==> config.mk <==
export PLATFORM = ihp-sg13g2
export DESIGN_NAME = wb_classic_regfile_device
export DESIGN_NICKNAME = d
export VERILOG_FILES = /design/src/rtl/wb_classic_regfile_device.sv
export SDC_FILE = /design/constraint.sdc
export NUM_CORES = 1
export LEC_CHECK = 0
export BUFFER_PORTS_ARGS = -buffer_cell sg13g2_buf_2
export CORE_MARGIN = 17
export CORE_UTILIZATION = 45
export CTS_CLUSTER_SIZE = 4
export DETAILED_ROUTE_END_ITERATION = 6
export SETUP_SLACK_MARGIN = 0.02
export SYNTH_ARGS = -nofsm -noshare
export SYNTH_HDL_FRONTEND = slang
export SYNTH_SLANG_ARGS = --single-unit
export TNS_END_PERCENT = 50
==> constraint.sdc <==
create_clock -name clk_i -period 8.6 [get_ports clk_i]
set_input_delay 2.15 -clock clk_i [delete_from_list [all_inputs] [get_ports clk_i]]
set_output_delay 2.15 -clock clk_i [all_outputs]
set_load 0.1 [all_outputs]
==> src/rtl/wb_classic_regfile_device.sv <==
// Wishbone B4 classic single-transfer responder with a small register file and programmable wait states.
// Optional macro WB_DEV_ERR_EN: unmapped addresses terminate with err_o instead of ack_o.
module wb_classic_regfile_device #(
  parameter int DAT_WIDTH   = 8,
  parameter int ADR_WIDTH   = 4,
  parameter int DEPTH       = 12,
  parameter int WAIT_STATES = 0
) (
  input  logic                 clk_i,
  input  logic                 rst_i,
  input  logic                 cyc_i,
  input  logic                 stb_i,
  input  logic                 we_i,
  input  logic [ADR_WIDTH-1:0] adr_i,
  input  logic [DAT_WIDTH-1:0] dat_i,
  output logic [DAT_WIDTH-1:0] dat_o,
  output logic                 ack_o,
  output logic                 err_o,
  output logic                 rty_o,
  output logic                 busy_o
);

  // state | meaning
  // IDLE  | no request held; a request at this edge is captured
  // WAIT  | request held (busy); counting down, aborted if cyc/stb drops
  // RESP  | single-cycle termination on ack_o or err_o
  typedef enum logic [1:0] {S_IDLE, S_WAIT, S_RESP} state_e;

  localparam logic [3:0]         WS_CNT  = 4'(WAIT_STATES);
  localparam logic [ADR_WIDTH:0] DEPTH_L = (ADR_WIDTH+1)'(DEPTH);

  state_e               state_q, state_d;
  logic [3:0]           cnt_q, cnt_d;
  logic [ADR_WIDTH-1:0] adr_q, adr_d;
  logic                 we_q, we_d;
  logic [DAT_WIDTH-1:0] wdat_q, wdat_d;
  logic [DAT_WIDTH-1:0] rdat_q, rdat_d;
  logic                 ack_q, ack_d;
  logic [DAT_WIDTH-1:0] regs_q [DEPTH];
  logic                 req;
  logic                 mapped;
  logic                 commit;
`ifdef WB_DEV_ERR_EN
  logic                 err_q, err_d;
`endif

  assign req    = cyc_i && stb_i;
  assign mapped = ({1'b0, adr_q} < DEPTH_L);

  always_comb begin
    state_d = state_q;
    cnt_d   = cnt_q;
    adr_d   = adr_q;
    we_d    = we_q;
    wdat_d  = wdat_q;
    rdat_d  = '0;
    ack_d   = 1'b0;
    commit  = 1'b0;
`ifdef WB_DEV_ERR_EN
    err_d   = 1'b0;
`endif
    case (state_q)
      S_IDLE: begin
        if (req) begin
          adr_d   = adr_i;
          we_d    = we_i;
          wdat_d  = dat_i;
          cnt_d   = WS_CNT;
          state_d = S_WAIT;
        end
      end
      S_WAIT: begin
        if (!req) begin
          state_d = S_IDLE;
        end else if (cnt_q == 4'd0) begin
          state_d = S_RESP;
          commit  = we_q && mapped;
          rdat_d  = (!we_q && mapped) ? regs_q[adr_q] : '0;
`ifdef WB_DEV_ERR_EN
          ack_d   = mapped;
          err_d   = !mapped;
`else
          ack_d   = 1'b1;
`endif
        end else begin
          cnt_d = cnt_q - 4'd1;
        end
      end
      S_RESP:  state_d = S_IDLE;
      default: state_d = S_IDLE;
    endcase
  end

  always_ff @(posedge clk_i or posedge rst_i) begin
    if (rst_i) begin
      state_q <= S_IDLE;
      cnt_q   <= '0;
      adr_q   <= '0;
      we_q    <= 1'b0;
      wdat_q  <= '0;
      rdat_q  <= '0;
      ack_q   <= 1'b0;
`ifdef WB_DEV_ERR_EN
      err_q   <= 1'b0;
`endif
    end else begin
      state_q <= state_d;
      cnt_q   <= cnt_d;
      adr_q   <= adr_d;
      we_q    <= we_d;
      wdat_q  <= wdat_d;
      rdat_q  <= rdat_d;
      ack_q   <= ack_d;
`ifdef WB_DEV_ERR_EN
      err_q   <= err_d;
`endif
    end
  end

  // Register file commits on the same edge that enters RESP.
  always_ff @(posedge clk_i or posedge rst_i) begin
    if (rst_i) begin
      for (int k = 0; k < DEPTH; k++) regs_q[k] <= '0;
    end else if (commit) begin
      regs_q[adr_q] <= wdat_q;
    end
  end

  assign dat_o  = rdat_q;
  assign ack_o  = ack_q;
  assign rty_o  = 1'b0;
  assign busy_o = (state_q == S_WAIT);
`ifdef WB_DEV_ERR_EN
  assign err_o  = err_q;
`else
  assign err_o  = 1'b0;
`endif

endmodule

Yosys cells after proc, flatten, opt, wreduce, memory -nomap -nowiden
Cells that the tools add are included.
{"block": "word_totals", "mem_bits_rw": 0, "regBits": 124, "rom_bits": 0, "input_bits": 17, "mem_count": 0, "latchBits": 0, "out_inout_bits": 12}
{"block": "classes", "bitwise": 1, "n_eq_ne": 5, "mux": 24, "n_lt_le_gt_ge": 3, "multipliers": 0, "shifts": 0, "div_mod_pow": 0, "addsub": 1, "reduce_logical": 11}
{"cell": "bitwise mux 96 bit", "n": 1}
{"cell": "two-way mux 8 bit", "n": 7}
{"cell": "binary-select mux 8 bit (select 4 bit)", "n": 1}
{"cell": "demux 8 bit (select 4 bit)", "n": 1}
{"cell": "two-way mux 4 bit", "n": 3}
{"cell": "one-hot mux 4 bit (2 select lines)", "n": 1}
{"cell": "two-way mux 1 bit", "n": 6}
{"cell": "two-way mux 2 bit", "n": 3}
{"cell": "greater-or-equal comparator 5 bit (second input constant)", "n": 1}
{"cell": "< comparator 5 x 1 -> 1 bit (second input constant)", "n": 1}
{"cell": "NOT 4 -> 5 bit", "n": 1}
{"cell": "logical AND 1 bit", "n": 4}
{"cell": "logical NOT 4 bit", "n": 1}
{"cell": "< comparator 4 bit (second input constant)", "n": 1}
{"cell": "inequality test 2 bit (second input constant)", "n": 2}
{"cell": "one-hot mux 2 bit (2 select lines)", "n": 1}
{"cell": "AND reduction 2 bit", "n": 2}
{"cell": "AND reduction 4 bit", "n": 1}
{"cell": "subtractor 4 x 1 -> 4 bit (second input constant)", "n": 1}
{"cell": "inequality test 3 x 2 -> 1 bit (second input constant)", "n": 1}
{"cell": "== test 2 x 1 -> 1 bit (second input constant)", "n": 1}
{"cell": "logical NOT 2 bit", "n": 1}
{"cell": "inequality test 2 x 1 -> 1 bit (second input constant)", "n": 1}
{"cell": "nonzero test 2 bit", "n": 1}
{"cell": "logical NOT 1 bit", "n": 1}

Longest topological paths before layout
Gate-level depths: netlist (run 1).
{"block": "depth", "word_depth": 8, "depth_mapped": 7, "mapped_depth_nobuf": 4}

Worst setup path after synthesis (run 1)
OpenSTA, ideal clock, no wires.
{"block": "synth_timing", "path_kind": "input port to flip-flop", "startpoint": "in cyc_i", "endpoint": "reg regs_q[0] (netlist bit)", "stages": 7, "n_path_buf": 3, "arrival_ns": 2.997, "setup_time_ns": 0.122, "setup_slack_ns": 5.481, "t_required_ns": 8.478, "cell_sequence": "nand3b_1 > buf_1 > nor3_2 > buf_8 > and3_1 > buf_8 > mux2_1"}
{"block": "synth_between", "elab_chain_len": 3}
{"element": "start, declared", "line": "11", "rtl": "input logic cyc_i,"}
{"element": "logical AND 1 bit", "line": "47", "rtl": "assign req = cyc_i && stb_i;"}
{"element": "two-way mux 1 bit", "line": "73", "rtl": "if (!req) begin"}
{"element": "two-way mux 1 bit", "line": "62", "rtl": "case (state_q)"}
{"element": "end signal, assigned by index", "line": "125", "rtl": "regs_q[adr_q] <= wdat_q;"}
{"element": "end, declared", "line": "39", "rtl": "logic [DAT_WIDTH-1:0] regs_q [DEPTH];"}
Every way passes these cells.
A chain may end at the register's enable or synchronous reset.

Worst setup path in the final report (run 1)
{"block": "layout_timing", "startpoint": "reg state_q[0]", "endpoint": "out busy_o"}
{"block": "layout_between", "elab_chain_len": 1}
{"element": "start, declared", "line": "32", "rtl": "state_e state_q, state_d;"}
{"element": "start signal, assigned", "line": "107", "rtl": "state_q <= state_d;"}
{"element": "== test 2 x 1 -> 1 bit", "line": "132", "rtl": "assign busy_o = (state_q == S_WAIT);"}
{"element": "end, declared", "line": "20", "rtl": "output logic busy_o"}
Every way passes these cells.

==> results of run 1 <==
==> metal layers <==
metal   part of all wire, %  vias to the layer above
Metal4                 0.43                        0
Metal2                   50                     1475
Metal1                    -                     1628
Metal3                   49                       23
Metal5                    0                        -
==> state kept, by name (all words and copies together) (netlist names) <==
| name | cells |
|---|---|
| state_q | 2 |
| ack_o | 1 |
| regs_q | 96 |
| dat_o | 8 |
| wdat_q | 8 |
| adr_q | 4 |
| we_q | 1 |
| cnt_q | 4 |
==> worst min-delay path, delay by kind of cell, from the launching register on <==
kind / cells / cell delay [ns]
DFF: 1 / 0.18
buffers and inverters: 1 / 0.04
AOI/OAI and AO/OA: 1 / 0.03
==> worst paths after layout <==
check | start | end | slack, ns
max | state_q[0] | busy_o | 5.42
min in group asynchronous | rst_i | regs_q[88] | 2.13
max reg2reg | cnt_q[0] | regs_q[29] | 6.85
min reg2reg | cnt_q[3] | cnt_q[3] | 0.28
min | cnt_q[3] | cnt_q[3] | 0.28
max in group asynchronous | rst_i | dat_o[5] | 5.61
==> through the flow <==
step / total power [mW] / worst slack, ns
2_1_floorplan: 1.008 / 4.120
3_3_place_gp: 1.035 / 5.073
3_5_place_dp: 1.038 / 5.048
4_1_cts: 1.805 / 5.385
5_1_grt: 1.849 / 5.293
6_report: 1.800 / 5.417
==> Yosys cell counts, types with 5 or more instances <==
| cell type | n | share of area (%) |
|---|---|---|
| a21o_1 | 8 | 1.0 |
| and2_1 | 10 | 0.89 |
| mux2_1 | 117 | 21 |
| nor2_1 | 8 | 0.57 |
| buf_1 | 13 | 0.93 |
| nand3b_1 | 7 | 0.87 |
| dfrbpq_1 | 124 | 60 |
| buf_2 | 13 | 1.2 |
| inv_1 | 6 | 0.32 |
| mux4_1 | 24 | 9.0 |
| buf_4 | 8 | 1.1 |
| and3_1 | 6 | 0.75 |
| o21ai_1 | 5 | 0.44 |
==> cell type report <==
class	count	area (um2)
tie cells	2	14.52
clock buffers	49	1504
flip-flops and latches	124	6075
multi-input cells	203	3685
fillers	1102	10300
clock inverters	4	21.77
repair buffers	65	518.9
inverters	6	32.66
==> power groups by stage <==
stage / registers, mW / logic, mW / clock network, mW
after floorplan: 0.877 / 0.131 / 0
after global placement: 0.883 / 0.152 / 0
after global routing: 0.884 / 0.163 / 0.802
after detailed placement: 0.885 / 0.153 / 0
final: 0.879 / 0.153 / 0.769
after CTS: 0.879 / 0.154 / 0.772
==> layout by cell type, fill, tap and decap left out, drive strengths merged <==
cell type	synthesis	routed
a21oi	3	3
dfrbpq	124	124
and2	10	10
nor3	4	4
mux4	24	24
a21o	8	8
nand2b	3	3
or4	1	1
nor4	1	1
and3	6	6
or2	2	2
nor2	8	8
tielo	1	2
buf	37	114
o21ai	5	5
nand4	1	1
inv	6	10
mux2	117	117
nand3b	7	7
nand2	2	2
nand3	1	1
==> cell families (layout without fill, tap and decap cells) <==
group | count (synthesis) | count (layout) | synth area share, %
mux | 141 | 141 | 29.78
flops | 124 | 124 | 59.56
simple gates | 46 | 46 | 4.643
buf+inv | 43 | 124 | 4.234
compound gates | 16 | 16 | 1.708
other cells | 1 | 2 | 0.07116
==> summary.txt, run 1 <==
Floorplan
  – I/O Pins: 29
  – Site Rows: 39
  – Die footprint: 0.03406 mm2
  – Well tap count: 0
  – Chip Width: 184.5 um
  – Core box area: 0.02215 mm2
  – Die Span Y: 184.5 um
  – Initial Util: 46.05%

Final layout
  – Finished Core Util: 53.51%
  – Finished Cell Area: 0.01185 mm2
  – Fraction of layout cells with a size suffix above 1: 17.00%
  – Final non-filler cell total: 453
  – Final #Nets: 468
  – P&R area growth vs syn: 16.21%
  – # diodes: 0

CTS
  – Reg clk slew, reported paths: 0.02 ns
  – Skew-Pair Late Insertion Delay: 0.36 ns
  – CTS Hold Bufs: 0
  – Postcts setup bufs: 0
  – PostCTS Resize Cnt: 0
  – TritonCTS Buffers: 49
  – Clock Tree Buf Depth: 3
  – H-tree Lvls: 5
  – CTS Sinks: 124
  – CTS tree: done
  – Root Buffer: buf_8

STA
  – Count of final setup violators: 0
  – Actual slew at the worst max-slew pin: 0.6897 ns
  – Max-fanout violation count: 1
  – Crit share post-route: 37.02%
  – Max Slew Vio Count: 0
  – Final hold slack: 0.2811 ns
  – Fmax: 314.1 MHz
  – Slew HR: 72.49%
  – Fin. Hold Viols: 0
  – Post-route setup TNS: 0 ns
  – Fin crit period: 3.183 ns
  – RSZ-0062 raised after global routing: false
  – Clock Skew: 0.004232 ns

GRT
  – GRT Metal3 Usage: 11.63%
  – Overall routing resource usage: 6.531%
  – Grt ovf: 0
  – Metal2 GRT Util: 14.78%
  – Largest net degree at the start of global routing: 17
  – Initial antenna violation count: 0
  – Metal4 Use GR: 0%
  – Global-route wire length before repair: 24930 um
  – Grt peak-use layer: Metal2
  – Number of global-route vias before repair: 3585

Placed design
  – Routability cong.: 0.4557
  – Area after DPL: 0.01033 mm2
  – IO Port Bufs: 26
  – DP Cell Count: 400
  – DP HPWL: 10690 um

Setup path
  – Critical path launch point type: flip-flop
  – Max stage delay cell, worst path: dfrbpq_1
  – Family with the most delay on the worst path: buffers and inverters
  – Worst path max stage delay: 0.25 ns
  – Cell count along the critical path: 3
  – CP arrival: 1.03 ns
  – Maximum fanout along the worst path: 8
  – Crit path kind: flip-flop to output port
  – Worst Setup End Kind: output port
  – CP required: 6.45 ns
  – CP Cell Sequence: inv_1, nor2_1, buf_2
  – Worst path bufs/invs: 2
  – Worst reg2reg path depth: 5

Routing
  – DR DRC count: 0
  – Remaining antenna violation count after routing: 0
  – 1st-iter DRT viols: 199
  – Metal3 wire len: 7761 um
  – Final WL: 15720 um
  – Vias/cell: 6.901
  – WL/cell: 34.69 um
  – DR pass1 iterations: 4
  – Via Count: 3126
  – WL Metal4: 68 um
  – Routed Metal2 length: 7886 um

Pwr
  – Sw Ratio: 16.74%
  – Combinational Power Share: 8.5%
  – Clock power frac: 42.7%
  – Psw: 301.4 uW
  – Pint: 1.498 mW
  – Reg power frac: 48.8%
  – Leakage power: 743.2 nW
  – Max VDD drop: 0.001536 V
  – Power per cell area: 151.9 mW/mm2

Min path
  – Hold Path Stages: 2
  – HP Class: flip-flop to flip-flop

Status
  – Status: finished, violations left
  – Failing checks: fanout limit

Logic synthesis
  – Seq/Total Area, Yosys: 59.56%
  – Yosys reg bits: 124
  – Ys flop type: dfrbpq_1
  – Synth Warn #: 1
  – Yosys cell types: 25
  – Post-Synthesis Cells: 371
  – Synth Cell Area: 0.01020 mm2
  – Avg Cell Area, Syn: 27.49 um2

Job
  – Max-Cap Viols: 0
(Power assumes the default switching activity.)
==> run 2, diff against run 1 <==
--- a/config.mk
+++ b/config.mk
@@ -10,6 +10,7 @@
 export CORE_UTILIZATION = 45
 export CTS_CLUSTER_SIZE = 4
 export DETAILED_ROUTE_END_ITERATION = 6
+export PLACE_DENSITY = 0.66
 export SETUP_SLACK_MARGIN = 0.02
 export SYNTH_ARGS = -nofsm -noshare
 export SYNTH_HDL_FRONTEND = slang
==> constraint.sdc (replaced) <==
create_clock -name clk_i -period 2.7 [get_ports clk_i]
set_input_delay 0.675 -clock clk_i [delete_from_list [all_inputs] [get_ports clk_i]]
set_output_delay 0.675 -clock clk_i [all_outputs]
set_load 0.1 [all_outputs]
==> run 2 against run 1 <==
  * The flow still finishes with violations (fanout limit)
  * Sequential power rose to 3.2 times the previous value
  * Critical path depth unchanged
  * Via count hardly changed
  * Utilization is 0.25 points higher
  * First-iteration DRC count shrank 21%
  * Combinational power grew to 3.1 times the previous value
  * Final area grew 0.46%
  * Clock-buffer cell count did not move
  * Total power grew to 3.2 times the previous value
  * Global-route usage barely moved
  * Hold slack got worse by 0.0034 ns
  * Largest power group unchanged
==> summary.txt, run 2 (synthesis gave the netlist of run 1 again) <==
Final layout
  – # fillers: 1082
  – Final #Nets: 475
  – Commonest non-fill, non-tap cell in the layout: dfrbpq_1
  – Final non-filler cell total: 460
  – Finished Cell Area: 0.01191 mm2
  – # diodes: 0
  – P&R area growth vs syn: 16.74%
  – Most flops, register: regs_q
  – Flip-flop count of the largest register after layout: 96
  – Most frequent cells in the layout: 124 x dfrbpq_1, 117 x mux2_1, 45 x buf_1
  – Fraction of layout cells with a size suffix above 1: 17.17%

Pwr
  – Combinational Power Share: 8.4%
  – Total power: 5.720 mW
  – Max VDD drop: 0.005531 V
  – Pint: 4.772 mW
  – Leakage power: 742.5 nW
  – Clock power frac: 42.6%
  – Psw: 947.7 uW
  – Power per cell area: 480.5 mW/mm2
  – Reg power frac: 49.0%
  – Sw Ratio: 16.57%

Job
  – Max-Cap Viols: 0

Routing
  – DR DRC count: 0
  – Via Count: 3127
  – Routed Metal2 length: 7737 um
  – Vias/cell: 6.798
  – Final WL: 15510 um
  – DR pass1 iterations: 4
  – Remaining antenna violation count after routing: 0
  – 1st-iter DRT viols: 158
  – Metal3 wire len: 7556 um
  – WL/cell: 33.71 um
  – WL Metal4: 214 um

Floorplan
  – Die footprint: 0.03406 mm2
  – Initial Util: 46.05%
  – Site Rows: 39
  – Chip Width: 184.5 um
  – Die Span Y: 184.5 um
  – I/O Pins: 29
  – Well tap count: 0
  – Core box area: 0.02215 mm2

GRT
  – Number of global-route vias before repair: 3598
  – Overall routing resource usage: 6.551%
  – Grt ovf: 0
  – Global-route wire length before repair: 25170 um
  – Initial antenna violation count: 0
  – Largest net degree at the start of global routing: 17

CTS
  – CTS tree: done
  – Clock Tree Buf Depth: 3
  – Root Buffer: buf_8
  – Skew-Pair Late Insertion Delay: 0.37 ns
  – CTS Sinks: 124
  – H-tree Lvls: 5
  – Postcts setup bufs: 0
  – CTS Hold Bufs: 0
  – Reg clk slew, reported paths: 0.02 ns
  – PostCTS Resize Cnt: 0
  – TritonCTS Buffers: 49

STA
  – Max Slew Vio Count: 0
  – Fin. Hold Viols: 0
  – Max-fanout violation count: 1
  – Fmax: 584.4 MHz
  – Fin crit period: 1.711 ns
  – Final hold slack: 0.2776 ns
  – Post-route setup TNS: 0 ns
  – Clock Skew: 0.01273 ns
  – RSZ-0062 raised after global routing: false
  – Actual slew at the worst max-slew pin: 0.4987 ns
  – Count of final setup violators: 0
  – Slew HR: 80.11%
  – Crit share post-route: 63.37%

Min path
  – HP Class: flip-flop to flip-flop

Placed design
  – Routability cong.: 0.4558
  – IO Port Bufs: 26
  – Area after DPL: 0.01038 mm2
  – DP Cell Count: 407
  – DP HPWL: 10650 um

Status
  – Status: finished, violations left
  – Failing checks: fanout limit

Setup path
  – CP required: 2.03 ns
  – Worst Setup End Kind: output port
  – Critical path launch point type: flip-flop
  – Maximum fanout along the worst path: 8
  – Crit path kind: flip-flop to output port
  – CP arrival: 1.04 ns
==> run 2: through the flow <==
step / util (%) / setup WS, ns
2_1_floorplan: - / 0.7298
3_3_place_gp: 46.87 / 0.7536
3_5_place_dp: 46.87 / 0.6925
4_1_cts: 53.76 / 0.9583
5_1_grt: 53.76 / 0.8688
6_report: 53.76 / 0.9889
==> run 2: worst paths after layout <==
kind                               to       start  slack (ns)  cells after the start
hold / removal               cnt_q[3]    cnt_q[3]        0.28                      2
max in group asynchronous   regs_q[5]       rst_i        1.44                      5
min in group asynchronous   wdat_q[4]       rst_i        0.59                      2
setup reg to reg           regs_q[21]    cnt_q[0]        0.99                      5
setup / recovery               busy_o  state_q[0]        0.99                      3
hold reg to reg              cnt_q[3]    cnt_q[3]        0.28                      2
==> run 2: routing by layer <==
| layer | vias up | part of all wire, % | global-route usage (%) |
|---|---|---|---|
| Metal5 | - | 0 | 0 |
| Metal4 | 0 | 1.4 | 0 |
| Metal3 | 26 | 49 | 11.37 |
| Metal2 | 1460 | 50 | 15.20 |
| Metal1 | 1641 | - | - |
==> run 2: power groups by stage <==
| stage | clock, mW | combinational, mW | sequential, mW |
|---|---|---|---|
| after floorplan | 0 | 0.416 | 2.78 |
| after detailed placement | 0 | 0.482 | 2.82 |
| after global routing | 2.56 | 0.516 | 2.82 |
| final | 2.44 | 0.481 | 2.80 |
| after CTS | 2.46 | 0.484 | 2.80 |
| after global placement | 0 | 0.478 | 2.82 |
==> run 2: critical path, stage by stage (launching register included) <==
cell and delay (ns):
dfrbpq_1 0.25, inv_1 0.13, nor2_1 0.08, buf_2 0.22
==> run 2: area by class of cell <==
type	count	area, um2	area share [%]
inverters	6	34.47	0.2895
tie cells	2	14.52	0.1219
repair buffers	72	571.5	4.800
clock inverters	4	21.77	0.1829
flip-flops and latches	124	6075	51.02
multi-input cells	203	3685	30.95
clock buffers	49	1504	12.63
==> run 3, diff against run 2 <==
--- a/config.mk
+++ b/config.mk
@@ -5,12 +5,12 @@
 export SDC_FILE = /design/constraint.sdc
 export NUM_CORES = 1
 export LEC_CHECK = 0
+export ABC_AREA = 1
 export BUFFER_PORTS_ARGS = -buffer_cell sg13g2_buf_2
 export CORE_MARGIN = 17
 export CORE_UTILIZATION = 45
 export CTS_CLUSTER_SIZE = 4
 export DETAILED_ROUTE_END_ITERATION = 6
-export PLACE_DENSITY = 0.66
 export SETUP_SLACK_MARGIN = 0.02
 export SYNTH_ARGS = -nofsm -noshare
 export SYNTH_HDL_FRONTEND = slang
==> constraint.sdc (replaced) <==
create_clock -name clk_i -period 1.6 [get_ports clk_i]
set_input_delay 0.4 -clock clk_i [delete_from_list [all_inputs] [get_ports clk_i]]
set_output_delay 0.4 -clock clk_i [all_outputs]
set_load 0.1 [all_outputs]
==> run 3 against run 2 <==
  * The run still ends with fanout limit unresolved
  * Critical endpoint is now regs_q[62]
  * Largest cell class unchanged
  * Largest power group unchanged
  * Critical path depth rose by 4
  * Critical path type is now flip-flop to flip-flop
  * Synthesized area rose by 13%
  * Via count rose by 81%
==> summary.txt, run 3 <==
Pwr
  – Clock power frac: 41.4%
  – Sw Ratio: 21.40%
  – Reg power frac: 47.2%
  – Leakage power: 783.8 nW
  – Combinational Power Share: 11.3%
  – Psw: 2.146 mW
  – Power per cell area: 738.5 mW/mm2
  – Pint: 7.882 mW
  – Max VDD drop: 0.01557 V

GRT
  – Overall routing resource usage: 8.426%
  – Initial antenna violation count: 0
  – Global-route wire length before repair: 36570 um
  – Grt ovf: 0
  – Number of global-route vias before repair: 5732
  – Largest net degree at the start of global routing: 17

CTS
  – CTS Hold Bufs: 0
  – Clock Tree Buf Depth: 3
  – Reg clk slew, reported paths: 0.02 ns
  – PostCTS Resize Cnt: 0
  – TritonCTS Buffers: 49
  – CTS Sinks: 124
  – Postcts setup bufs: 0
  – Root Buffer: buf_8
  – Skew-Pair Late Insertion Delay: 0.37 ns
  – H-tree Lvls: 5
  – CTS tree: done

Final layout
  – # fillers: 1360
  – Commonest non-fill, non-tap cell in the layout: nand2_1
  – # diodes: 0
  – Area of the multi-input gates: 0.004534 mm2
  – P&R area growth vs syn: 17.58%
  – Sequential cell area: 0.006075 mm2
  – Flip-flop count of the largest register after layout: 96
  – Finished Core Util: 54.82%
  – Final #Nets: 893
  – Most frequent cells in the layout: 267 x nand2_1, 124 x dfrbpq_1, 100 x buf_1
  – Most flops, register: regs_q
  – Fraction of layout cells with a size suffix above 1: 14.24%

Logic synthesis
  – Seq/Total Area, Yosys: 52.59%
  – Ys flop type: dfrbpq_1
  – Most frequent cell after synthesis: nand2_1
  – Post-synth top cells: 267 x nand2_1, 124 x dfrbpq_1, 96 x nand4_1, 53 x nand3_1, 41 x nor2_1
  – Yosys cell types: 24
  – Synth Cell Area: 0.01155 mm2
  – Post-Synthesis Cells: 741
  – Area contributors post-synth: dfrbpq_1 53%, nand2_1 17%, nand4_1 9.0%
  – Yosys reg bits: 124
  – Synth Warn #: 1
  – Post-synth top area share: 52.59%
  – Cell taking the most area after synthesis: dfrbpq_1
  – Avg Cell Area, Syn: 15.59 um2

Floorplan
  – I/O Pins: 29
  – Core box area: 0.02477 mm2
  – Die footprint: 0.03772 mm2
  – Site Rows: 41
  – Initial Util: 46.63%
  – Well tap count: 0
  – Die Span Y: 194.2 um
  – Chip Width: 194.2 um

Routing
  – 1st-iter DRT viols: 309
  – Final WL: 22930 um
  – DR DRC count: 0
  – DR pass1 iterations: 5
  – Remaining antenna violation count after routing: 0
  – WL/cell: 26.11 um
  – Vias/cell: 6.442
  – Via Count: 5656

Setup path
  – Worst reg2reg path depth: 7
  – Reg2reg end: regs_q[62]
  – Crit path kind: flip-flop to flip-flop
  – CP required: 1.85 ns
  – Worst r2r src: cnt_q[1]
  – Critical path launch point type: flip-flop
  – CP arrival: 1.65 ns
  – Maximum fanout along the worst path: 8
  – R2R Setup Slk: 0.20 ns
  – Worst Setup End Kind: flip-flop

STA
  – Final hold slack: 0.2024 ns
  – Count of final setup violators: 0
  – Post-route setup TNS: 0 ns
  – Crit share post-route: 87.68%
  – Slew HR: 89.71%
  – Max-fanout violation count: 1
  – Clock Skew: 0.008789 ns
  – Max Slew Vio Count: 0
  – Actual slew at the worst max-slew pin: 0.2580 ns
  – Fin crit period: 1.403 ns
  – Fin. Hold Viols: 0
  – RSZ-0062 raised after global routing: false
  – Fmax: 712.9 MHz

Placed design
  – IO Port Bufs: 26
  – DP HPWL: 17020 um
  – Routability cong.: 0.4894

Min path
  – HP Class: input pin to flip-flop
  – Hold Path Stages: 3
  – HP Start: we_i
  – Min-Delay Endpoint: we_q

Status
  – Status: finished, violations left
  – Failing checks: fanout limit

Job
  – Max-Cap Viols: 0
==> run 3: changes by cell type after synthesis, moves of 9 or more <==
cell and delta:
and2_1 -10, mux4_1 -24, nand4_1 +95, mux2_1 -109, nand3_1 +52, nand2_1 +265
a22oi_1 +17, nand2_2 +9, buf_1 +21, nor2_1 +33
==> run 3: cell families after synthesis <==
group | count (synthesis) | share of synthesized area (%)
DFF | 124 | 52.59
buffers and inverters | 89 | 8.122
AOI/OAI and AO/OA | 37 | 3.168
muxes | 8 | 1.257
and+or+nand+nor | 482 | 34.80
other | 1 | 0.06284
==> run 3: power groups by stage <==
stage | Combinational, mW | Clock, mW | Sequential [mW]
floorplan | 0.777 | 0 | 4.69
global placement | 1.09 | 0 | 4.76
detailed placement | 1.12 | 0 | 4.77
CTS | 1.13 | 4.18 | 4.74
global route | 1.25 | 4.33 | 4.76
finish | 1.14 | 4.15 | 4.74
==> run 3: final cells by class <==
| cell class | instances | area share [%] |
|---|---|---|
| flip-flops and latches | 124 | 44.73 |
| inverters | 16 | 0.7615 |
| repair buffers | 156 | 9.780 |
| clock buffers | 49 | 11.08 |
| clock inverters | 4 | 0.1603 |
| tie cells | 2 | 0.1069 |
| multi-input cells | 527 | 33.39 |
==> run 3: per-stage QoR <==
step                      worst slack (ns)  instances  total power [mW]  instance area [um2]
after floorplan                     0.2190        742             5.466                11570
after global placement             0.06967        825             5.852                12050
after detailed placement           0.05327        825             5.887                12050
after CTS                           0.2149        878             10.04                13580
after global routing               0.06099        878             10.35                13580
final                               0.1972        878             10.03                13580
==> run 3: worst max-delay path by stage <==
stage	cells after the start	slack, ns	end	startpoint
after floorplan	10	0.22	regs_q[10]	state_q[0]
after global placement	10	0.07	regs_q[40]	stb_i
after detailed placement	10	0.05	regs_q[42]	stb_i
after CTS	7	0.21	regs_q[62]	cnt_q[1]
after global routing	7	0.06	regs_q[80]	cnt_q[1]
final	7	0.20	regs_q[62]	cnt_q[1]
==> run 3: metal layers <==
layer / wire length, um / global-route usage [%]
Metal2: 11520 / 20.43
Metal3: 10650 / 13.94
Metal4: 760 / 0
Metal5: 0 / 0
==> run 3: worst max-delay path, cell delays in order (launching register included) <==
cell and delay, ns:
dfrbpq_1 0.19, nor2_2 0.10, nand3_1 0.18, nor3_2 0.24, buf_2 0.18, buf_1 0.16
nand4_1 0.15, nand2_1 0.06
